===== config.mk =====
export PLATFORM = ihp-sg13g2
export DESIGN_NAME = exe_mem_pipe_reg
export DESIGN_NICKNAME = d
export VERILOG_FILES = /design/src/rtl/exe_mem_pipe_reg_pkg.sv /design/src/rtl/exe_mem_pipe_reg_mc.sv /design/src/rtl/exe_mem_pipe_reg.sv
export SDC_FILE = /design/constraint.sdc
export NUM_CORES = 1
export LEC_CHECK = 0
export ABC_AREA = 0
export BUFFER_PORTS_ARGS = -buffer_cell sg13g2_buf_2
export CORE_AREA = 18 18 158 119
export DETAILED_ROUTE_END_ITERATION = 7
export DIE_AREA = 0 0 176 137
export PLACE_DENSITY = 0.87
export SETUP_SLACK_MARGIN = 0.4
export SYNTH_ARGS = -nofsm -noshare
export SYNTH_HDL_FRONTEND = slang
export SYNTH_SLANG_ARGS = --single-unit

===== constraint.sdc =====
create_clock -name i_clk -period 1.1 [get_ports i_clk]
set_input_delay 0.055 -clock i_clk [delete_from_list [all_inputs] [get_ports i_clk]]
set_output_delay 0.055 -clock i_clk [all_outputs]
set_load 0.005 [all_outputs]

===== src/rtl/exe_mem_pipe_reg_pkg.sv =====
// Shared types and constants for the EXE->MEM pipeline register.
// Holds the multi-cycle FSM encoding and GPR geometry.
package exe_mem_pipe_reg_pkg;

    localparam int GPR_ADDR_W = 5;
    localparam int GPR_DATA_W = 32;
    localparam logic [GPR_ADDR_W-1:0] GPR_ZERO = 5'd0;

    typedef enum logic [1:0] {
        MC_IDLE = 2'd0,
        MC_BUSY = 2'd1,
        MC_DONE = 2'd2
    } mc_state_e;

endpackage


===== src/rtl/exe_mem_pipe_reg_mc.sv =====
// Multi-cycle op sequencer: countdown FSM plus result capture.
// Busy covers the entry cycle and every BUSY cycle, MC_LATENCY in total.
module exe_mem_pipe_reg_mc
    import exe_mem_pipe_reg_pkg::*;
#(
    parameter int DATA_W     = GPR_DATA_W,
    parameter int MC_LATENCY = 8
) (
    input  logic              i_clk,
    input  logic              i_rst_n,
    input  logic              i_start,
    input  logic              i_flush,
    input  logic              i_stall,
    input  logic [DATA_W-1:0] i_result,
    output logic              o_busy,
    output logic              o_done,
    output logic [DATA_W-1:0] o_result
);

    localparam int CW = $clog2(MC_LATENCY);

    mc_state_e         state_q, state_d;
    logic [CW-1:0]     cnt_q, cnt_d;
    logic [DATA_W-1:0] res_q, res_d;

    always_comb begin
        state_d = state_q;
        cnt_d   = cnt_q;
        res_d   = res_q;
        case (state_q)
            MC_IDLE: begin
                if (i_start) begin
                    state_d = MC_BUSY;
                    cnt_d   = CW'(MC_LATENCY - 1);
                end
            end
            MC_BUSY: begin
                // The entry cycle already counted, so capture when we hit zero.
                cnt_d = cnt_q - CW'(1);
                if (cnt_q == CW'(1)) begin
                    state_d = MC_DONE;
                    res_d   = i_result;
                end
            end
            MC_DONE: begin
                if (!i_stall) state_d = MC_IDLE;
            end
            default: state_d = MC_IDLE;
        endcase
        if (i_flush) begin
            state_d = MC_IDLE;
            cnt_d   = '0;
        end
    end

    always_ff @(posedge i_clk or negedge i_rst_n) begin
        if (!i_rst_n) begin
            state_q <= MC_IDLE;
            cnt_q   <= '0;
            res_q   <= '0;
        end else begin
            state_q <= state_d;
            cnt_q   <= cnt_d;
            res_q   <= res_d;
        end
    end

    assign o_busy   = i_rst_n & ((state_q == MC_BUSY) |
                      ((state_q == MC_IDLE) & i_start & ~i_flush));
    assign o_done   = (state_q == MC_DONE);
    assign o_result = res_q;

endmodule


===== src/rtl/exe_mem_pipe_reg.sv =====
// EXE->MEM pipeline register and producer side of the GPR bypass.
// MEM update priority: flush, stall, multi-cycle bubble, normal load.
module exe_mem_pipe_reg
    import exe_mem_pipe_reg_pkg::*;
#(
    parameter int DATA_W     = GPR_DATA_W,
    parameter int ADDR_W     = GPR_ADDR_W,
    parameter int MC_LATENCY = 8
) (
    input  logic              i_clk,
    input  logic              i_rst_n,
    input  logic              i_EXE_valid,
    input  logic              i_EXE_we,
    input  logic [ADDR_W-1:0] i_EXE_waddr,
    input  logic [DATA_W-1:0] i_EXE_wdata,
    input  logic              i_EXE_is_load,
    input  logic              i_EXE_is_multicycle,
    input  logic [DATA_W-1:0] i_EXE_mc_result,
    input  logic              i_stall,
    input  logic              i_flush,
    output logic              o_EXE_busy,
    output logic              o_BP_EXE_we,
    output logic [ADDR_W-1:0] o_BP_EXE_waddr,
    output logic [DATA_W-1:0] o_BP_EXE_wdata,
    output logic              o_BP_EXE_get_result_in_EXE,
    output logic              o_BP_EXE_get_result_in_MEM,
    output logic              o_MEM_valid,
    output logic              o_MEM_we,
    output logic [ADDR_W-1:0] o_MEM_waddr,
    output logic [DATA_W-1:0] o_MEM_wdata,
    output logic              o_MEM_get_result_in_MEM
);

    logic              we_eff;
    logic              mc_busy;
    logic              mc_done;
    logic [DATA_W-1:0] mc_res;

    logic              valid_q, valid_d;
    logic              we_q, we_d;
    logic [ADDR_W-1:0] waddr_q, waddr_d;
    logic [DATA_W-1:0] wdata_q, wdata_d;
    logic              ld_q, ld_d;

    exe_mem_pipe_reg_mc #(
        .DATA_W     (DATA_W),
        .MC_LATENCY (MC_LATENCY)
    ) u_mc (
        .i_clk    (i_clk),
        .i_rst_n  (i_rst_n),
        .i_start  (i_EXE_valid & i_EXE_is_multicycle),
        .i_flush  (i_flush),
        .i_stall  (i_stall),
        .i_result (i_EXE_mc_result),
        .o_busy   (mc_busy),
        .o_done   (mc_done),
        .o_result (mc_res)
    );

    assign we_eff = i_EXE_valid & i_EXE_we &
                    (i_EXE_waddr != ADDR_W'(GPR_ZERO));

    assign o_EXE_busy     = mc_busy;
    assign o_BP_EXE_we    = we_eff;
    assign o_BP_EXE_waddr = i_EXE_waddr;
    assign o_BP_EXE_wdata = mc_done ? mc_res : i_EXE_wdata;
    assign o_BP_EXE_get_result_in_MEM =
        we_eff & (i_EXE_is_load | (i_EXE_is_multicycle & ~mc_done));
    assign o_BP_EXE_get_result_in_EXE = ~o_BP_EXE_get_result_in_MEM;

    always_comb begin
        valid_d = valid_q;
        we_d    = we_q;
        waddr_d = waddr_q;
        wdata_d = wdata_q;
        ld_d    = ld_q;
        if (i_flush) begin
            valid_d = 1'b0;
            we_d    = 1'b0;
            waddr_d = '0;
            wdata_d = '0;
            ld_d    = 1'b0;
        end else if (i_stall) begin
            valid_d = valid_q;
        end else if (mc_busy) begin
            valid_d = 1'b0;
            we_d    = 1'b0;
            ld_d    = 1'b0;
        end else begin
            valid_d = i_EXE_valid;
            we_d    = we_eff;
            waddr_d = i_EXE_waddr;
            wdata_d = o_BP_EXE_wdata;
            ld_d    = i_EXE_valid & i_EXE_is_load;
        end
    end

    always_ff @(posedge i_clk or negedge i_rst_n) begin
        if (!i_rst_n) begin
            valid_q <= 1'b0;
            we_q    <= 1'b0;
            waddr_q <= '0;
            wdata_q <= '0;
            ld_q    <= 1'b0;
        end else begin
            valid_q <= valid_d;
            we_q    <= we_d;
            waddr_q <= waddr_d;
            wdata_q <= wdata_d;
            ld_q    <= ld_d;
        end
    end

    assign o_MEM_valid             = valid_q;
    assign o_MEM_we                = we_q;
    assign o_MEM_waddr             = waddr_q;
    assign o_MEM_wdata             = wdata_q;
    assign o_MEM_get_result_in_MEM = ld_q;

endmodule


==> results of run 1 <==
[critical path, delay by kind of cell (launching register included)]
family,cells,cell delay (ps)
DFF,1,190
buffers and inverters,3,300
muxes,1,160
and+or+nand+nor,1,140
[final cells by class]
class	count	area, um2
Timing Repair Buffer	297	3360
Sequential cell	77	3780
Clock inverter	3	16.3
Fill cell	445	2860
Inverter	7	39.9
Multi-Input combinational cell	218	2850
Clock buffer	28	829
[registers in the layout, indices dropped and copies added, names as in the netlist]
register,count
o_MEM_wdata,32
u_mc.o_result,32
o_MEM_waddr,5
u_mc.cnt_q,3
u_mc.state_q,2
o_MEM_get_result_in_MEM,1
o_MEM_valid,1
o_MEM_we,1
[metal layers]
layer,vias to the layer above,global-route usage
Metal5,-,0
Metal4,4,0.000925
Metal3,153,0.138
Metal2,1674,0.268
Metal1,1767,-
[final timing paths]
kind / to
worst max-delay path: o_BP_EXE_wdata[29]
worst min-delay path: u_mc.state_q[0]
worst max register to register: o_MEM_wdata[21]
worst min register to register: o_MEM_waddr[3]
max in group asynchronous: o_MEM_wdata[3]
min in group asynchronous: o_MEM_waddr[0]
[metrics by stage]
step | setup TNS [ps] | utilization | setup WS (ps) | area, um2
after floorplan | 0 | - | 99.6 | 6910
after global placement | 0 | 0.597 | 62.9 | 8190
after detailed placement | 0 | 0.597 | 14.1 | 8190
after CTS | -346 | 0.734 | -27.4 | 10100
after global routing | -2020 | 0.792 | -80.7 | 10900
final | -157 | 0.792 | -28.1 | 10900
[logic make-up (layout without fill, tap and decap cells)]
kind of cell	count (synthesis)	count (layout)	synth area share
AOI/OAI and AO/OA	23	23	0.0314
buffers and inverters	33	335	0.0638
DFF	77	77	0.562
muxes	64	64	0.173
and+or+nand+nor	131	131	0.169
[cells in the final DEF, fill, tap and decap left out, types with 11 or more instances in the layout]
cell	instances
buf_1	66
buf_16	20
buf_2	176
buf_8	25
dfrbpq_1	74
dlygate4sd3_1	36
mux2_1	63
nor2_1	24
nor2_2	12
nor2b_1	13
nor2b_2	19
nor3_1	11
nor3_2	23
[power groups by stage]
stage / clock network [uW] / logic, uW / registers (uW)
3_5_place_dp: 0 / 968 / 4880
3_3_place_gp: 0 / 930 / 4860
6_report: 3250 / 1330 / 4880
2_1_floorplan: 0 / 620 / 4800
4_1_cts: 3270 / 1110 / 4850
5_1_grt: 3420 / 1430 / 4920
[repair_timing]
action	CTS	global route
pin swaps	2	20
hold buffers	36	0
endpoints found under the hold margin	36	0
setup buffers	34	22
endpoints found under the setup margin	112	113
resized for setup	30	110
==> out/metrics.yaml, run 1 <==
status: "finished with violations"
violations: "max-fanout violations, negative setup slack"
crit_type: "reg2out"
syn_avg_cell_area_um2: 20.5
ys_seq_area_frac: 0.562
die_height_um: 137
r2r_slack_ps: -30
whs_ps: 13.1
syn_area_um2: 6710
power_switching_uw: 1720
fin_nets: 695
cts_tree: "built"
power_frac_seq: 0.515
synthesis.nets: 405
irDropWorstVdd_mv: 35.3
fp.coreArea_um2: 13700
p_leak_uw: 0.310
wl_per_cell_um: 31.4
wl_metal4_um: 871
clock_path_buffers: 2
placementRows: 26
io_buffer_count: 157
p_clk_frac: 0.344
setup_ws_ps: -28.1
dp.cells: 507
max-cap-violations: 0
nWellTaps: 0
routed_wl_mm: 19.8
layout.cells.non_filler: 630
synth_common_cells: "dfrbpq_1, mux2_1, nor2_1"
cts_root_buf: "buf_8"
endpoint_kind: "output port"
drt-pass1-iter-count: 5
wl_metal3_mm: 7.58
grt_pass1_vias: 3479
r2r-start: "u_mc.state_q[0]"
grt_usage: 0.0982
worstHoldStart: "i_EXE_is_multicycle"
dieArea_um2: 24100
grt_start_max_net_pins: 17
synth_top_area_frac: 0.562
synthTopCellsByArea: "dfrbpq_1, mux2_1, nor3_1, nor2b_1, nor2_1"
p_per_area_nw_per_um2: 870
drtAntennaViolNets: 0
grt_pass1_wl_mm: 26.5
clk_pin_slew_worst_paths_ps: 30
rsz0062_at_grt: "yes"
final_max_slew_viol_count: 0
synth.largest_area_cell: "dfrbpq_1"
crit_chain: "nand2b_2, buf_8, buf_16, mux2_1, buf_2"
hold_viol_final: 0
htree_levels: 4
power.internal_uw: 7740
crit_arrival_ps: 1070
min_path_type: "in2reg"
yosysMostFrequentCell: "dfrbpq_1"
synthToLayoutAreaGrowth_pct: 62.1
antenna_found_initial: 0
tritoncts.num_buffers: 17
fin_skew_ps: 10.6
critPathRequiredTime_ps: 1040
p_comb_frac: 0.141
setup_viol: 16
drive_gt1_frac: 0.470
metal2_length_mm: 11.3
vias_per_cell: 5.71
slowest_delay_ps: 190
drc: 0
antenna_cells: 0
crit_start: "u_mc.state_q[0]"
crit_path_start_kind: "register"
drv_fanout: 1
insertion_delay_ps: 300
synthFlopType: "dfrbpq_1"
hold-path-cell-count: 3
worstRegToRegCells: 9
synth_cell_types: 22
tightestPinTransition_ps: 262
ios: 158
fmax_ghz: 0.886
die_w_um: 176
cts.sinks: 77
yosys_warnings: 1
period_share: 1.03
num_vias: 3598
drtIter0Drc: 380
grt_overflow_total: 0
place_congestion: 0.530
finalCriticalPeriod_ps: 1130
maxSlewHeadroom: 0.895
yosys_register_bits: 77
switching_share: 0.182
highest_layer: "Metal5"
cp_slowest_cell: "dfrbpq_2"
start_util: 0.489
power_uw: 9460
syn_inst: 328
cp_max_fo: 7
hpwl_mm: 12.8
No activity file was read; power rests on OpenSTA's default activity.
==> run 2, diff against run 1 <==
--- a/config.mk
+++ b/config.mk
@@ -7,10 +7,10 @@
 export LEC_CHECK = 0
 export ABC_AREA = 0
 export BUFFER_PORTS_ARGS = -buffer_cell sg13g2_buf_2
-export CORE_AREA = 18 18 158 119
+export CORE_AREA = 18 18 185 138
 export DETAILED_ROUTE_END_ITERATION = 7
-export DIE_AREA = 0 0 176 137
-export PLACE_DENSITY = 0.87
+export DIE_AREA = 0 0 203 156
+export PLACE_DENSITY = 0.66
 export SETUP_SLACK_MARGIN = 0.4
 export SYNTH_ARGS = -nofsm -noshare
 export SYNTH_HDL_FRONTEND = slang
==> constraint.sdc (replaced) <==
create_clock -name i_clk -period 1.44 [get_ports i_clk]
set_input_delay 0.072 -clock i_clk [delete_from_list [all_inputs] [get_ports i_clk]]
set_output_delay 0.072 -clock i_clk [all_outputs]
set_load 0.005 [all_outputs]
==> out/metrics.yaml, run 2 (synthesis results as in run 1) <==
io_buffer_count: 157
dpl_cell_area_um2: 8090
fp.coreArea_um2: 19500
drv_fanout: 1
final_max_slew_viol_count: 0
drive_gt1_frac: 0.406
irDropWorstVdd_mv: 4.72
nFillCells: 1049
final_cell_mix: "buf_2, dfrbpq_1, mux2_1, buf_1, dlygate4sd3_1"
insertion_delay_ps: 300
r2r-start: "u_mc.state_q[0]"
place_congestion: 0.552
crit_type: "reg2out"
endpoint_kind: "output port"
tightestPinTransition_ps: 254
routed_wl_mm: 17.0
nWellTaps: 0
hpwl_mm: 12.6
min_path_type: "in2async"
cts_tree: "built"
fin_nets: 685
clk_pin_slew_worst_paths_ps: 30
max-cap-violations: 0
finalCriticalPeriod_ps: 1130
p_per_area_nw_per_um2: 667
grt_usage: 0.0694
fmax_ghz: 0.882
vias_per_cell: 5.31
maxSlewHeadroom: 0.899
drt-pass1-iter-count: 4
period_share: 0.787
drtIter0Drc: 107
antenna_found_initial: 0
power_uw: 7030
die_height_um: 156
fin_skew_ps: 6.30
worstRegToRegCells: 7
num_vias: 3235
p_leak_uw: 0.663
r2r-end: "u_mc.o_result[20]"
layout.cells.non_filler: 609
htree_levels: 4
r2r_slack_ps: 320
synthToLayoutAreaGrowth_pct: 57.0
status: "finished with violations"
cts_root_buf: "buf_8"
wl_per_cell_um: 27.8
clock_path_buffers: 2
whs_ps: 16.1
tritoncts.num_buffers: 17
dieArea_um2: 31700
grt_pass1_wl_mm: 24.4
setup-tns-final_ps: 0
dp.cells: 502
final_common_cell: "buf_2"
placementRows: 31
cts.sinks: 77
hold_viol_final: 0
antenna_cells: 0
crit_arrival_ps: 1060
violations: "max-fanout violations"
cp_max_fo: 8
drtAntennaViolNets: 0
setup_viol: 0
crit_path_start_kind: "register"
grt_pass1_vias: 3491
rsz0062_at_grt: "yes"
die_w_um: 203
start_util: 0.344
grt_start_max_net_pins: 17
ios: 158
stdcell_area_um2: 10500
drc: 0
critPathRequiredTime_ps: 1370
grt_overflow_total: 0
[run 2: stage by stage]
stage,util,setup slack (ps)
global placement,0.415,282
floorplan,-,434
global route,0.540,245
finish,0.540,306
CTS,0.517,283
detailed placement,0.415,215
[run 2: worst max-delay path by stage]
stage | startpoint | to | slack, ps | cells past startpoint
2_1_floorplan | u_mc.cnt_q[1] | u_mc.o_result[0] | 430 | 4
3_3_place_gp | u_mc.state_q[1] | o_MEM_wdata[7] | 280 | 6
3_5_place_dp | u_mc.state_q[1] | o_MEM_wdata[20] | 220 | 6
4_1_cts | u_mc.state_q[0] | o_BP_EXE_wdata[27] | 280 | 6
5_1_grt | u_mc.state_q[0] | o_BP_EXE_wdata[26] | 240 | 6
6_report | u_mc.state_q[0] | o_BP_EXE_wdata[20] | 310 | 6
[run 2: layer usage]
metal   GRT usage  share of wire  wire, um  vias to the layer above
Metal5          0              0         0                        -
Metal4          0         0.0090       152                        0
Metal3      0.112           0.43      7250                       29
Metal2      0.174           0.56      9550                     1470
Metal1          -              -         -                     1736
[run 2: timing repair]
action | in CTS | in global routing
setup endpoints to repair | 95 | 102
endpoints found under the hold margin | 39 | 0
pin swaps | 2 | 11
resized for setup | 53 | 48
hold buffers | 39 | 0
setup buffers | 30 | 18
[run 2: area by class of cell]
| type | instances | area [um2] | area share |
|---|---|---|---|
| clock buffers | 17 | 749 | 0.0712 |
| clock inverters | 3 | 16.3 | 0.00155 |
| inverters | 7 | 38.1 | 0.00362 |
| multi-input cells | 218 | 2690 | 0.255 |
| flip-flops and latches | 77 | 3780 | 0.359 |
| repair buffers | 287 | 3260 | 0.310 |
[run 2: where the power goes]
part           internal [uW]  switching, uW
sequential              3540            168
clock                   1670            710
combinational            612            333
[run 2: worst max-delay path, stage by stage (launching register included)]
cell	delay, ps
dfrbpq_2	180
nand2b_1	100
buf_8	100
buf_16	80
buf_16	80
mux2_1	140
buf_2	90
